### src/rtl/add_sub_sched_pkg.sv
// Shared types and constants for the byte-serial subtract scheduler.
package add_sub_sched_pkg;
  localparam int BYTE_W = 8;

  typedef enum logic [1:0] {IDLE, RUN, DONE} state_t;

  typedef logic req_id_t;
endpackage

### src/rtl/add_sub_sched_slice.sv
// One byte of a borrow-chained subtractor: a - b - bin with borrow-out.
module add_sub_sched_slice
  import add_sub_sched_pkg::*;
(
  input  logic [BYTE_W-1:0] i_a,
  input  logic [BYTE_W-1:0] i_b,
  input  logic              i_bin,
  output logic [BYTE_W-1:0] o_diff,
  output logic              o_bout
);
  logic [BYTE_W:0] full;

  // Extra top bit catches the wrap-around, which is exactly the borrow-out.
  assign full   = {1'b0, i_a} - {1'b0, i_b} - {{BYTE_W{1'b0}}, i_bin};
  assign o_diff = full[BYTE_W-1:0];
  assign o_bout = full[BYTE_W];
endmodule

### src/rtl/add_sub_sub_sched.sv
// Two-requester scheduler sharing one 8-bit subtract slice; each request runs
// LSB byte first with the borrow held in a register, result on valid/ready.
module add_sub_sub_sched
  import add_sub_sched_pkg::*;
#(
  parameter int DATA_W = 32
) (
  input  logic              i_clk,
  input  logic              i_rst,
  input  logic              i_req0_valid,
  output logic              o_req0_ready,
  input  logic [DATA_W-1:0] i_req0_a,
  input  logic [DATA_W-1:0] i_req0_b,
  input  logic              i_req0_bin,
  input  logic              i_req1_valid,
  output logic              o_req1_ready,
  input  logic [DATA_W-1:0] i_req1_a,
  input  logic [DATA_W-1:0] i_req1_b,
  input  logic              i_req1_bin,
  output logic              o_res_valid,
  input  logic              i_res_ready,
  output logic [DATA_W-1:0] o_res_diff,
  output logic              o_res_borrow,
  output logic              o_res_id,
  output logic              o_busy
);
  localparam int NUM_BYTES = DATA_W / BYTE_W;
  localparam int CNT_W     = (NUM_BYTES > 1) ? $clog2(NUM_BYTES) : 1;

  typedef logic [NUM_BYTES-1:0][BYTE_W-1:0] word_t;

  state_t           state_q, state_d;
  logic [CNT_W-1:0] cnt_q, cnt_d;
  logic             borrow_q, borrow_d;
  logic             res_valid_q, res_valid_d;
  word_t            a_q, a_d, b_q, b_d, res_q, res_d;
  req_id_t          id_q, id_d, ptr_q, ptr_d;

  req_id_t          gnt_id;
  logic             gnt_any;
  logic [BYTE_W-1:0] slice_diff;
  logic             slice_bout;

  add_sub_sched_slice u_slice (
    .i_a    (a_q[cnt_q]),
    .i_b    (b_q[cnt_q]),
    .i_bin  (borrow_q),
    .o_diff (slice_diff),
    .o_bout (slice_bout)
  );

  always_ff @(posedge i_clk) begin
    if (i_rst) begin
      state_q     <= IDLE;
      cnt_q       <= '0;
      borrow_q    <= 1'b0;
      res_valid_q <= 1'b0;
      a_q         <= '0;
      b_q         <= '0;
      res_q       <= '0;
      id_q        <= 1'b0;
      ptr_q       <= 1'b0;
    end else begin
      state_q     <= state_d;
      cnt_q       <= cnt_d;
      borrow_q    <= borrow_d;
      res_valid_q <= res_valid_d;
      a_q         <= a_d;
      b_q         <= b_d;
      res_q       <= res_d;
      id_q        <= id_d;
      ptr_q       <= ptr_d;
    end
  end

  // Round-robin grant: pointer only matters when both requesters contend.
  always_comb begin
    gnt_id = 1'b0;
    if (i_req0_valid && i_req1_valid) gnt_id = ptr_q;
    else if (i_req1_valid)            gnt_id = 1'b1;
    gnt_any      = (state_q == IDLE) && !i_rst && (i_req0_valid || i_req1_valid);
    o_req0_ready = gnt_any && !gnt_id;
    o_req1_ready = gnt_any && gnt_id;
  end

  always_comb begin
    state_d     = state_q;
    cnt_d       = cnt_q;
    borrow_d    = borrow_q;
    res_valid_d = res_valid_q;
    a_d         = a_q;
    b_d         = b_q;
    res_d       = res_q;
    id_d        = id_q;
    ptr_d       = ptr_q;
    case (state_q)
      IDLE: begin
        if (gnt_any) begin
          a_d      = gnt_id ? i_req1_a   : i_req0_a;
          b_d      = gnt_id ? i_req1_b   : i_req0_b;
          borrow_d = gnt_id ? i_req1_bin : i_req0_bin;
          id_d     = gnt_id;
          cnt_d    = '0;
          state_d  = RUN;
        end
      end
      RUN: begin
        res_d[cnt_q] = slice_diff;
        borrow_d     = slice_bout;
        cnt_d        = cnt_q + 1'b1;
        if (cnt_q == CNT_W'(NUM_BYTES - 1)) begin
          cnt_d       = '0;
          state_d     = DONE;
          res_valid_d = 1'b1;
        end
      end
      DONE: begin
        if (i_res_ready) begin
          state_d     = IDLE;
          res_valid_d = 1'b0;
          ptr_d       = ~id_q;
        end
      end
      default: state_d = IDLE;
    endcase
  end

  assign o_res_valid  = res_valid_q;
  assign o_res_diff   = res_q;
  assign o_res_borrow = borrow_q;
  assign o_res_id     = id_q;
  assign o_busy       = (state_q != IDLE);
endmodule
### config.mk
export PLATFORM = asap7
export DESIGN_NAME = add_sub_sub_sched
export DESIGN_NICKNAME = d
export VERILOG_FILES = /design/src/rtl/add_sub_sched_pkg.sv /design/src/rtl/add_sub_sched_slice.sv /design/src/rtl/add_sub_sub_sched.sv
export SDC_FILE = /design/constraint.sdc
export NUM_CORES = 1
export LEC_CHECK = 0
export ABC_AREA = 1
export ABC_CLOCK_PERIOD_IN_PS = 450
export BUFFER_PORTS_ARGS = -buffer_cell BUFx2_ASAP7_75t_R
export CAP_MARGIN = 20
export CORE_MARGIN = 1
export CORE_UTILIZATION = 49
export CORNER = TC
export DETAILED_ROUTE_END_ITERATION = 16
export GPL_TIMING_DRIVEN = 0
export PLACE_DENSITY = 0.77
export SLEW_MARGIN = 0
export SYNTH_ARGS = -nofsm -noshare
export SYNTH_HDL_FRONTEND = slang
export SYNTH_SLANG_ARGS = --single-unit
### constraint.sdc
# times in ps, capacitances in fF
create_clock -name i_clk -period 450 [get_ports i_clk]
set_clock_uncertainty 20 [all_clocks]
set_input_delay 135 -clock i_clk [delete_from_list [all_inputs] [get_ports i_clk]]
set_output_delay 135 -clock i_clk [all_outputs]
set_load 10 [all_outputs]
==> implementation parameters, run 1 <==
Parameter                              Value

Outcome
  Outcome ... complete, no violations

CTS
  Clk buf depth ... 2
  Clock network latency to the later pin of the worst-skew pair ... 68 ps
  Clock transition at the registers of the reported paths ... 32 ps
  TritonCTS clock tree ... done
  Cts hold-fix bufs ... 0
  Clk Tree Root Cell ... BUFx4_ASAP7_75t_R
  CTS Sinks ... 104
  H-tree levels ... 3
  Number of clock buffers inserted by TritonCTS ... 9

Routing
  Average routed wire per standard cell ... roughly 2.0 um
  DRC viols ... 0
  M4 WL ... 245 um
  DRT M2 WL ... about 750 um
  DR WL M3 ... approximately 930 um
  Number of vias per cell after detailed routing ... 6.65
  DR pass1 iterations ... 4
  Number of DRC markers in iteration 0 ... 230
  Number of routed nets with antenna violations ... 0
  Overall via count from detail_route ... about 6700
  Detailed Route WL ... 2040 um

Floorplanning
  Placeable core region ... approximately 170 um^2
  Num ports ... around 170
  Initial cell density of the core ... between 50% and 60%
  # rows ... 48
  Total die area ... between 200 and 250 um^2
  Die outline width ... roughly 15 um
  Chip Height ... 15.3 um

Timing
  Post-route fraction of the period consumed by the critical path ... 98.7%
  Worst Max-Slew Pin Slew ... ~130 ps
  Total setup violations reported at the end of the flow ... 0
  Fin. Hold Viols ... 0
  Final setup TNS ... 0 ps
  Max frequency ... 2.25 GHz
  Clock period minus worst slack ... 444 ps
  Number of pins exceeding their max-slew limit in the final report ... 0
  Worst max-slew margin expressed relative to the limit ... 59.9%
  Unrepaired setup endpoints after global routing ... yes

Synth
  Post-Syn Instances ... between 600 and 700
  Post-synthesis area per instance ... roughly 0.12 um^2
  Sequential area share after synthesis ... 35.1%
  Synthesized cell area ... 86.3 um^2
  FF+latch count, synth ... 104
  Count of yosys warnings during synthesis ... 1
  Distinct cell type count after synthesis ... 33
  Net Count, Synth ... 832

Placed design
  Final weighted congestion in routability-driven placement ... around 0.6
  IO buf count ... 171
  Dpl hpwl ... 1640 um

Power
  Standby leakage power ... 99.3 nW
  Maximum VDD drop ... approximately 0.0018 V
  Design Power ... 0.756 mW
  Power per unit of standard cell area ... 7080 nW/um^2

Worst setup path
  Arrival time at the worst endpoint ... 289 ps
  Required time reported for the critical path endpoint ... 295 ps
  CP startpoint kind ... input port
  Critical path class ... in -> out
  Type of destination of the critical path ... output port
  Maximum fanout along the worst path ... 12

Layout
  Commonest non-fill, non-tap cells in the layout ... BUFx2_ASAP7_75t_R, DFFHQNx1_ASAP7_75t_R, INVx1_ASAP7_75t_R
  Layout overhead on the synthesized area ... 23.8%
  Final layout net count ... between 1000 and 1500
  Util after Layout ... 62.3%
  Antenna Cells ... 0
  Commonest non-fill, non-tap cell in the layout ... BUFx2_ASAP7_75t_R
  Share of final-layout standard cells stronger than drive strength 1 ... 42.2%

GRT
  Vias in the first global route ... 6317
  Total GRT Usage ... 10.8%
  Maximum number of pins on one net before global-route repair ... 20
  Global-route wire length before repair ... 3130 um
  Overflow after GRT ... 0

Run
  Total of max-cap violations ... 0

Worst hold path
  Hold WC Path Type ... reg -> reg
-- flip-flops by register name (all words and copies together), names as in the netlist --
name          flops
a_q              32
b_q              32
o_res_diff       32
cnt_q             2
state_q           2
o_res_borrow      1
o_res_id          1
o_res_valid       1
ptr_q             1
-- cells in the mapped netlist, drive strengths merged --
| cell | number | area, um^2 |
|---|---|---|
| FA | 2 | 0.408 |
| AOI221 | 2 | 0.408 |
| OAI22 | 2 | 0.292 |
| BUF | 42 | 4.02 |
| AOI22 | 3 | 0.437 |
| AO32 | 3 | 0.350 |
| OA21 | 22 | 2.25 |
| OAI21 | 22 | 2.57 |
| NOR2 | 92 | 8.05 |
| OR3 | 1 | 0.0875 |
| AO22 | 12 | 1.57 |
| NAND3 | 2 | 0.321 |
| OA211 | 7 | 0.816 |
| AO221 | 51 | 7.44 |
| XNOR2 | 2 | 0.335 |
| XOR2 | 11 | 1.79 |
| AND2 | 73 | 6.44 |
| AO21 | 44 | 3.85 |
| AOI21 | 46 | 5.37 |
| INV | 105 | 4.69 |
| AND3 | 5 | 0.437 |
| NAND2 | 42 | 4.02 |
| DFFHQN | 104 | 30.3 |
-- worst max-delay path, stage by stage --
cell,delay [ps]
BUFx2_ASAP7_75t_R,17
NAND2x1_ASAP7_75t_R,9
AND2x2_ASAP7_75t_R,26
INVx1_ASAP7_75t_R,15
AND3x2_ASAP7_75t_R,35
BUFx6f_ASAP7_75t_R,25
BUFx12f_ASAP7_75t_R,23
-- metal layers --
metal	GRT usage, %	vias to the layer above	share of wire [%]
M7	0	-	0
M4	3.95	103	12
M1	-	2706	-
M6	0	0	0
M2	24.0	3405	37
M5	4.13	0	5.8
M3	20.7	453	46
-- final timing paths --
kind,startpoint,end,slack [ps],cells past startpoint
worst max-delay path,i_req0_valid,o_req0_ready,6,7
worst min-delay path,o_res_diff[20]$_SDFFE_PP0P_,o_res_diff[20]$_SDFFE_PP0P_,45,2
worst min register to register,o_res_diff[20]$_SDFFE_PP0P_,o_res_diff[20]$_SDFFE_PP0P_,45,2
worst max register to register,cnt_q[0]$_SDFFE_PP0P_,o_res_diff[14]$_SDFFE_PP0P_,13,14
-- stage by stage --
step | cell area [um^2] | instances | setup slack (ps) | hold slack (ps)
floorplan | 86.4 | 695 | 0.220 | 44.4
global placement | 102 | 962 | -76.6 | 45.8
detailed placement | 102 | 962 | -76.5 | 46.3
CTS | 105 | 982 | 0.235 | 45.7
global route | 107 | 1003 | -4.51 | 47.7
finish | 107 | 1003 | 5.71 | 45.4
-- power by group --
group | internal (mW) | switching [mW]
Clock | 0.0836 | 0.0961
Combinational | 0.115 | 0.151
Sequential | 0.298 | 0.0126
-- cells by family after synthesis --
| logic type | count (synthesis) | synth area share [%] |
|---|---|---|
| and+or+nand+nor | 215 | 22.4 |
| AOI/OAI and AO/OA | 214 | 29.4 |
| buffers and inverters | 147 | 10.1 |
| DFF | 104 | 35.1 |
| xor gates and xnor gates | 13 | 2.47 |
| adders and majority gates | 2 | 0.473 |
-- cell type report --
type	instances	area (um^2)
clock buffer	13	1.84
timing repair buffer	201	15.3
buffer	37	3.73
sequential	104	30.3
fill	982	64.6
multi-input combinational	444	47.5
inverter	105	4.77
clock inverter	3	0.539
tap	96	2.80
-- timing repair --
action | in CTS | in global routing
endpoints found under the setup margin | 17 | 15
pin swaps | 5 | 8
setup buffers | 7 | 23
resized for setup | 21 | 1
No activity file was read; power rests on OpenSTA's default activity.
==> run 2: changes to the inputs <==
==> constraint.sdc (replaced) <==
# times in ps, capacitances in fF
create_clock -name i_clk -period 450 [get_ports i_clk]
set_clock_uncertainty 20 [all_clocks]
set_input_delay 135 -clock i_clk [delete_from_list [all_inputs] [get_ports i_clk]]
set_output_delay 135 -clock i_clk [all_outputs]
set_load 5 [all_outputs]
==> run 2 against run 1 <==
Clock power hardly changed. Combinational power shrank 5%. Count of clock-buffer cells in the layout shrank 1.
==> implementation parameters, run 2 (synthesized netlist as in run 1, its figures left out) <==
Parameter                              Value

Timing
  Clock period minus worst slack ... 442 ps (-2.59 ps)
  Fin. Hold Viols ... 0 (unchanged)
  Post-route fraction of the period consumed by the critical path ... 98.2% (-0.57 points)
  Total setup violations reported at the end of the flow ... 0 (unchanged)
  Max frequency ... 2.26 GHz (+0.59%)
  Worst max-slew margin expressed relative to the limit ... 59.0% (-0.86 points)
  Number of pins exceeding their max-slew limit in the final report ... 0 (unchanged)
  Worst Max-Slew Pin Slew ... 131 ps (+2.74 ps)
  Post-route worst hold slack ... 45.0 ps (-0.341 ps)

Worst setup path
  Kind of cell with the highest combined delay on the critical path ... compound AO/OA/AOI/OAI gates
  Worst path slowest cell ... DFFHQNx1_ASAP7_75t_R
  Worst-case reg-to-reg path depth ... 15 (+1)
  Type of destination of the critical path ... register
  Critical path class ... reg -> reg
  R2r setup slk ... 8 ps (-5 ps)
  Maximum fanout along the worst path ... 4 (-8)
  Sequence of cells on the critical path ... BUFx6f -> INVx6 -> BUFx6f -> OA211x2 -> AO221x1 -> FAx1 -> INVx1 -> FAx1 -> INVx1 -> OAI21x1 -> AOI21x1 -> NOR2x1 -> NOR2x1 -> XNOR2x1 -> AOI21x1
  Worst Path Buf+Inv ... 5 (+1)
  Capture point of the worst path ... o_res_diff[22]$_SDFFE_PP0P_
  CP startpoint kind ... register
  Crit Reg-Reg Endpoint ... o_res_diff[22]$_SDFFE_PP0P_
  Critical Path Start ... cnt_q[1]$_SDFFE_PP0P_
  Arrival time at the worst endpoint ... 475 ps (+186 ps)
  Required time reported for the critical path endpoint ... 484 ps (+189 ps)
  Origin of the critical flop-to-flop path ... cnt_q[1]$_SDFFE_PP0P_
  Cell count along the critical path ... 15 (+8)
  CP max stage delay ... 59 ps (+24 ps)

Routing
  Number of vias per cell after detailed routing ... 6.66 (+0.16%)
  DRC viols ... 0 (unchanged)
  Average routed wire per standard cell ... 2.05 um (+0.50%)
  DR pass1 iterations ... 4 (unchanged)
  Number of routed nets with antenna violations ... 0 (unchanged)
  Number of DRC markers in iteration 0 ... 186 (-19%)
  Detailed Route WL ... 2040 um (about the same)
  Overall via count from detail_route ... 6651 (-0.24%)

Floorplanning
  Placeable core region ... 171 um^2 (unchanged)
  Die outline width ... 15.3 um (unchanged)
  Num ports ... 173 (unchanged)
  Chip Height ... 15.3 um (unchanged)
  Initial cell density of the core ... 50.3% (unchanged)
  Total die area ... 233 um^2 (unchanged)
  # rows ... 48 (unchanged)

Placed design
  Dpl hpwl ... 1640 um (about the same)
  Standard cell area after detailed placement ... 102 um^2 (about the same)
  Final weighted congestion in routability-driven placement ... 0.599 (about the same)
  IO buf count ... 171 (unchanged)

Power
  Design Power ... 0.747 mW (-1.2%)
  Maximum VDD drop ... 0.00237 V (+29%)
  Standby leakage power ... 98.6 nW (-0.69%)
  Power per unit of standard cell area ... 7030 nW/um^2 (-0.77%)
  Part of the power in the clock network ... 24.4% (+0.6 points)
  Switching part of the total ... 33.6% (-0.72 points)
  Cell-internal power ... 0.496 mW (-0.11%)
  Part of the total power dissipated in sequential elements ... 41.5% (+0.4 points)
  Switching power ... 0.251 mW (-3.3%)
  Combinational power share ... 34.0% (-1.2 points)

Layout
  Final Cell Area ... 106 um^2 (-0.42%)
  Layout overhead on the synthesized area ... 23.3%
  Final layout net count ... 1035 (-0.38%)
  Util after Layout ... 62.0% (-0.26 points)
  Commonest non-fill, non-tap cells in the layout ... BUFx2_ASAP7_75t_R, DFFHQNx1_ASAP7_75t_R, INVx1_ASAP7_75t_R
  Share of final-layout standard cells stronger than drive strength 1 ... 41.7% (-0.48 points)
  Antenna Cells ... 0 (unchanged)
  Commonest non-fill, non-tap cell in the layout ... BUFx2_ASAP7_75t_R

GRT
  Vias in the first global route ... 6393 (+1.2%)
  Maximum number of pins on one net before global-route repair ... 19 (-5.0%)
  Global-route wire length before repair ... 3130 um (about the same)
  Overflow after GRT ... 0 (unchanged)
  Total GRT Usage ... 10.8% (+0.070 points)

CTS
  H-tree levels ... 3 (unchanged)
  TritonCTS clock tree ... done
  Number of clock buffers inserted by TritonCTS ... 9 (unchanged)
  Cts hold-fix bufs ... 0 (unchanged)
  Clk buf depth ... 2 (unchanged)
  CTS Sinks ... 104 (unchanged)
  Clk Tree Root Cell ... BUFx4_ASAP7_75t_R
  Clock transition at the registers of the reported paths ... 32 ps (about the same)
  Clock network latency to the later pin of the worst-skew pair ... 69 ps (about the same)

Worst hold path
  Hold WC Path Type ... reg -> reg

Outcome
  Outcome ... complete, no violations

Run
  Total of max-cap violations ... 0 (unchanged)
-- run 2: cell count changes in the layout (fill, tap and decap cells not counted), sizes merged --
| cell | previous run | this run |
|---|---|---|
| INV | 107 | 108 |
| BUF | 251 | 246 |
-- run 2: through the flow --
| stage | instances | worst slack [ps] | setup TNS [ps] |
|---|---|---|---|
| 3_3_place_gp | 962 | -66.6 | -372 |
| 4_1_cts | 988 | 0.615 | 0 |
| 2_1_floorplan | 695 | 1.70 | 0 |
| 5_1_grt | 999 | -4.15 | -9.36 |
| 6_report | 999 | 8.29 | 0 |
| 3_5_place_dp | 962 | -67.6 | -389 |
-- run 2: routing by layer --
| metal | track usage (%) | up-vias | part of all wire, % | wire length [um] |
|---|---|---|---|---|
| M5 | 3.90 | 0 | 5.3 | 108 |
| M4 | 3.69 | 108 | 11 | 227 |
| M3 | 21.4 | 458 | 46 | 949 |
| M6 | 0 | 0 | 0 | 0 |
| M7 | 0 | - | 0 | 0 |
| M2 | 23.9 | 3388 | 37 | 759 |
| M1 | - | 2697 | - | - |
-- run 2: worst min-delay path by stage --
stage / end / startpoint / slack (ps) / depth (start not counted)
6_report: o_res_diff[22]$_SDFFE_PP0P_ / o_res_diff[22]$_SDFFE_PP0P_ / 45 / 2
5_1_grt: o_res_diff[2]$_SDFFE_PP0P_ / o_res_diff[2]$_SDFFE_PP0P_ / 47 / 2
4_1_cts: o_res_diff[28]$_SDFFE_PP0P_ / o_res_diff[28]$_SDFFE_PP0P_ / 46 / 2
3_5_place_dp: o_res_diff[2]$_SDFFE_PP0P_ / o_res_diff[2]$_SDFFE_PP0P_ / 46 / 2
3_3_place_gp: o_res_diff[22]$_SDFFE_PP0P_ / o_res_diff[22]$_SDFFE_PP0P_ / 46 / 2
2_1_floorplan: o_res_diff[15]$_SDFFE_PP0P_ / o_res_diff[15]$_SDFFE_PP0P_ / 44 / 2
-- run 2: worst min-delay path, stage by stage, from the launching register on --
cell	delay (ps)
DFFHQNx1_ASAP7_75t_R	54
AO21x1_ASAP7_75t_R	21
AOI21x1_ASAP7_75t_R	8
-- run 2: cell type report --
class / count / area, um^2
buffer: 37 / 3.62
clock buffer: 12 / 1.76
clock inverter: 4 / 0.656
fill: 977 / 65.1
inverter: 105 / 4.86
multi-input combinational: 444 / 47.4
sequential: 104 / 30.3
tap: 96 / 2.80
timing repair buffer: 197 / 14.9
-- run 2: power by group through the flow --
| stage | Combinational, mW | Sequential, mW | Clock [mW] |
|---|---|---|---|
| 3_3_place_gp | 0.238 | 0.323 | 0 |
| 4_1_cts | 0.250 | 0.310 | 0.183 |
| 5_1_grt | 0.266 | 0.311 | 0.191 |
| 6_report | 0.254 | 0.310 | 0.183 |
| 3_5_place_dp | 0.239 | 0.323 | 0 |
| 2_1_floorplan | 0.188 | 0.321 | 0 |
-- run 2: repair_timing --
item / 4_1_cts / 5_1_grt
endpoints found under the setup margin: 15 / 12
pin swaps: 9 / 9
resized for setup: 17 / 5
setup buffers: 14 / 12
hold endpoints to repair: 0 / 0
gates cloned: 0 / 0
==> run 3: changes to the inputs <==
--- a/config.mk
+++ b/config.mk
@@ -5,16 +5,16 @@
 export SDC_FILE = /design/constraint.sdc
 export NUM_CORES = 1
 export LEC_CHECK = 0
-export ABC_AREA = 1
+export ABC_AREA = 0
 export ABC_CLOCK_PERIOD_IN_PS = 450
 export BUFFER_PORTS_ARGS = -buffer_cell BUFx2_ASAP7_75t_R
 export CAP_MARGIN = 20
 export CORE_MARGIN = 1
-export CORE_UTILIZATION = 49
+export CORE_UTILIZATION = 50
 export CORNER = TC
 export DETAILED_ROUTE_END_ITERATION = 16
 export GPL_TIMING_DRIVEN = 0
-export PLACE_DENSITY = 0.77
+export PLACE_DENSITY = 0.78
 export SLEW_MARGIN = 0
 export SYNTH_ARGS = -nofsm -noshare
 export SYNTH_HDL_FRONTEND = slang
==> run 3 against run 2 <==
The run now ends with negative setup slack unresolved. Combinational power grew 25%. Total power grew 10%. Cell area grew 7.9%. First-iteration DRC count grew 28%. Wire length grew 4.6%. Critical endpoint unchanged. Largest power group unchanged.
==> implementation parameters, run 3 <==
Parameter                              Value

Outcome
  Outcome ... finished with violations
  Violations in the final reports ... negative setup slack

Layout
  Commonest non-fill, non-tap cells in the layout ... BUFx2_ASAP7_75t_R, NAND2x1_ASAP7_75t_R, OA211x2_ASAP7_75t_R
  Commonest non-fill, non-tap cell in the layout ... BUFx2_ASAP7_75t_R
  Multi-input combinational cell area ... 56.9 um^2 (+20%)
  Final Cell Area ... 115 um^2 (+7.9%)
  Layout overhead on the synthesized area ... 21.1%
  Antenna Cells ... 0 (unchanged)
  Area of all sequential standard cells ... 30.3 um^2 (about the same)
  Final layout net count ... 1088 (+5.1%)
  Filler cell count in the final layout ... 1081 (+11%)
  Share of final-layout standard cells stronger than drive strength 1 ... 53.7% (+12 points)

GRT
  Vias in the first global route ... 6885 (+7.7%)
  Global-route wire length before repair ... 3310 um (+5.8%)
  Overflow after GRT ... 0 (unchanged)
  Total GRT Usage ... 10.4% (-0.44 points)
  Maximum number of pins on one net before global-route repair ... 20 (+1)

Worst setup path
  Crit Reg-Reg Endpoint ... o_res_diff[22]$_SDFFE_PP0P_
  Maximum fanout along the worst path ... 8 (+4)
  Required time reported for the critical path endpoint ... 487 ps (+3 ps)
  Critical Path Start ... cnt_q[0]$_SDFFE_PP0P_
  Origin of the critical flop-to-flop path ... cnt_q[0]$_SDFFE_PP0P_
  Worst-case reg-to-reg path depth ... 15 (unchanged)
  Capture point of the worst path ... o_res_diff[22]$_SDFFE_PP0P_
  Arrival time at the worst endpoint ... 510 ps (+35 ps)
  Critical path class ... reg -> reg
  R2r setup slk ... -23 ps (-31 ps)
  CP startpoint kind ... register
  Type of destination of the critical path ... register

Synth
  Most common library cells after synthesis ... NAND2x1_ASAP7_75t_R, OA211x2_ASAP7_75t_R, DFFHQNx1_ASAP7_75t_R, AND2x2_ASAP7_75t_R, AO21x1_ASAP7_75t_R
  Sequential area share after synthesis ... 32.0% (-3.2 points)
  FF+latch count, synth ... 104 (unchanged)
  Synthesized cell area ... 94.8 um^2 (+9.9%)
  Count of yosys warnings during synthesis ... 1 (unchanged)
  Predominant post-synthesis flop cell ... DFFHQNx1_ASAP7_75t_R
  Post-synthesis area per instance ... 0.125 um^2 (+1.1%)
  Proportion of netlist area held by the largest area contributor ... 32.0% (-3.2 points)
  Top cell type by total area after synthesis ... DFFHQNx1_ASAP7_75t_R
  Net Count, Synth ... 893 (+7.3%)
  Async set or reset register ratio after synthesis ... 0% (unchanged)
  Synth area leaders ... DFFHQNx1_ASAP7_75t_R, OA211x2_ASAP7_75t_R, NAND2x1_ASAP7_75t_R
  Distinct cell type count after synthesis ... 36 (+9.1%)
  Post-Syn Instances ... 756 (+8.8%)
  Library cell with the highest instance count after synthesis ... NAND2x1_ASAP7_75t_R

Routing
  M4 WL ... 206 um (-9.3%)
  Number of DRC markers in iteration 0 ... 239 (+28%)
  Number of vias per cell after detailed routing ... 6.96 (+4.5%)
  DRC viols ... 0 (unchanged)
  Number of routed nets with antenna violations ... 0 (unchanged)
  DR pass1 iterations ... 4 (unchanged)
  Average routed wire per standard cell ... 2.02 um (-1.0%)
  Overall via count from detail_route ... 7348 (+10%)
  DRT M2 WL ... 782 um (+3.0%)
  DR WL M3 ... 1020 um (+7.9%)
  Detailed Route WL ... 2140 um (+4.6%)

CTS
  Clock transition at the registers of the reported paths ... 32 ps (about the same)
  Number of clock buffers inserted by TritonCTS ... 9 (unchanged)
  Clk buf depth ... 2 (unchanged)
  Clock network latency to the later pin of the worst-skew pair ... 68 ps (about the same)
  Cts hold-fix bufs ... 0 (unchanged)
  TritonCTS clock tree ... done
  CTS Sinks ... 104 (unchanged)
  H-tree levels ... 3 (unchanged)
  Clk Tree Root Cell ... BUFx4_ASAP7_75t_R

Timing
  Worst max-slew margin expressed relative to the limit ... 68.5% (+9.5 points)
  Final critical-path setup slack ... -23.0 ps (-31.3 ps)
  Number of pins exceeding their max-slew limit in the final report ... 0 (unchanged)
  Max frequency ... 2.11 GHz (-6.6%)
  Clock period minus worst slack ... 473 ps (+31.3 ps)
  Post-route fraction of the period consumed by the critical path ... 105% (+6.9 points)
  Unrepaired setup endpoints after global routing ... yes
  Worst Max-Slew Pin Slew ... 101 ps (-30.5 ps)
  Fin. Hold Viols ... 0 (unchanged)
  Post-route worst hold slack ... 50.9 ps (+5.88 ps)
  Total setup violations reported at the end of the flow ... 11 (+11)

Floorplanning
  Placeable core region ... 185 um^2 (+8.0%)
  # rows ... 50 (+4.2%)
  Chip Height ... 15.8 um (+3.3%)
  Num ports ... 173 (unchanged)
  Die outline width ... 15.8 um (+3.3%)
  Total die area ... 249 um^2 (+6.7%)
  Initial cell density of the core ... 51.2% (+0.90 points)

Power
  Design Power ... 0.825 mW (+10%)
  Power per unit of standard cell area ... 7180 nW/um^2 (+2.2%)
  Maximum VDD drop ... 0.00199 V (-16%)
  Standby leakage power ... 101 nW (+2.9%)

Placed design
  Standard cell area after detailed placement ... 111 um^2 (+9.0%)
  IO buf count ... 171 (unchanged)
  Final weighted congestion in routability-driven placement ... 0.585 (-2.5%)
  Dpl hpwl ... 1700 um (+3.9%)
  Worst setup slack after placement ... -60.5 ps (+7.04 ps)

Worst hold path
  Hold WC Path Type ... reg -> reg

Run
  Total of max-cap violations ... 0 (unchanged)
[run 3: cell type report]
cell class                 count  area share (%)
multi-input combinational    527            49.5
sequential                   104            26.4
timing repair buffer         190            12.3
buffer                        59            4.62
tap                          100            2.54
inverter                      60            2.32
clock buffer                  12            1.46
clock inverter                 4           0.787
[run 3: timing repair]
action,4_1_cts,5_1_grt
gates resized for setup,18,2
pin swaps,5,8
gates cloned,1,0
setup buffers,16,5
setup endpoints to repair,23,27
[run 3: per-stage QoR]
| step | utilization (%) | TNS [ps] | instances |
|---|---|---|---|
| detailed placement | 59.8 | -774 | 1027 |
| global route | 62.0 | -311 | 1056 |
| floorplan | - | -165 | 756 |
| finish | 62.0 | -169 | 1056 |
| CTS | 61.9 | -105 | 1054 |
| global placement | 59.8 | -764 | 1027 |
[run 3: cells by family (layout without fill, tap and decap cells)]
kind of cell / Yosys count / count (layout) / share of synthesized area (%)
simple gates: 253 / 253 / 23.8
compound gates: 261 / 261 / 33.9
fa+ha+maj: 5 / 5 / 0.846
xor+xnor: 8 / 8 / 1.35
buf+inv: 125 / 325 / 8.18
flops: 104 / 104 / 32.0
[run 3: worst min-delay path by stage]
stage / start / endpoint / depth (start not counted)
finish: o_res_valid$_SDFFE_PP0P_ / o_res_valid$_SDFFE_PP0P_ / 3
global route: o_res_valid$_SDFFE_PP0P_ / o_res_valid$_SDFFE_PP0P_ / 3
CTS: o_res_valid$_SDFFE_PP0P_ / o_res_valid$_SDFFE_PP0P_ / 3
detailed placement: o_res_valid$_SDFFE_PP0P_ / o_res_valid$_SDFFE_PP0P_ / 3
global placement: o_res_valid$_SDFFE_PP0P_ / o_res_valid$_SDFFE_PP0P_ / 3
floorplan: o_res_diff[15]$_SDFFE_PP0P_ / o_res_diff[15]$_SDFFE_PP0P_ / 2
[run 3: power breakdown]
group          leakage [nW]  total, mW  switching, mW  internal, mW
clock network          2.84      0.179          0.100        0.0787
logic                  75.2      0.317          0.160         0.157
registers              23.4      0.328         0.0207         0.308
[run 3: metal layers]
metal / vias to the layer above / global-route usage (%) / part of all wire (%)
M1: 3001 / - / -
M2: 3824 / 22.6 / 37
M3: 418 / 21.0 / 48
M4: 105 / 3.18 / 9.6
M5: 0 / 3.87 / 5.8
M6: 0 / 0 / 0
M7: - / 0 / 0
[run 3: worst max-delay path, cell delays in order, from the launching register on]
cell	delay, ps
DFFHQNx1_ASAP7_75t_R	67
BUFx6f_ASAP7_75t_R	24
BUFx12f_ASAP7_75t_R	17
BUFx12f_ASAP7_75t_R	18
NAND2x2_ASAP7_75t_R	9
OA211x2_ASAP7_75t_R	35
AO21x1_ASAP7_75t_R	28
FAx1_ASAP7_75t_R	25
INVx1_ASAP7_75t_R	18
FAx1_ASAP7_75t_R	30
INVx1_ASAP7_75t_R	20
MAJx2_ASAP7_75t_R	32
AO32x1_ASAP7_75t_R	43
BUFx3_ASAP7_75t_R	31
AOI211x1_ASAP7_75t_R	15
AO221x1_ASAP7_75t_R	24
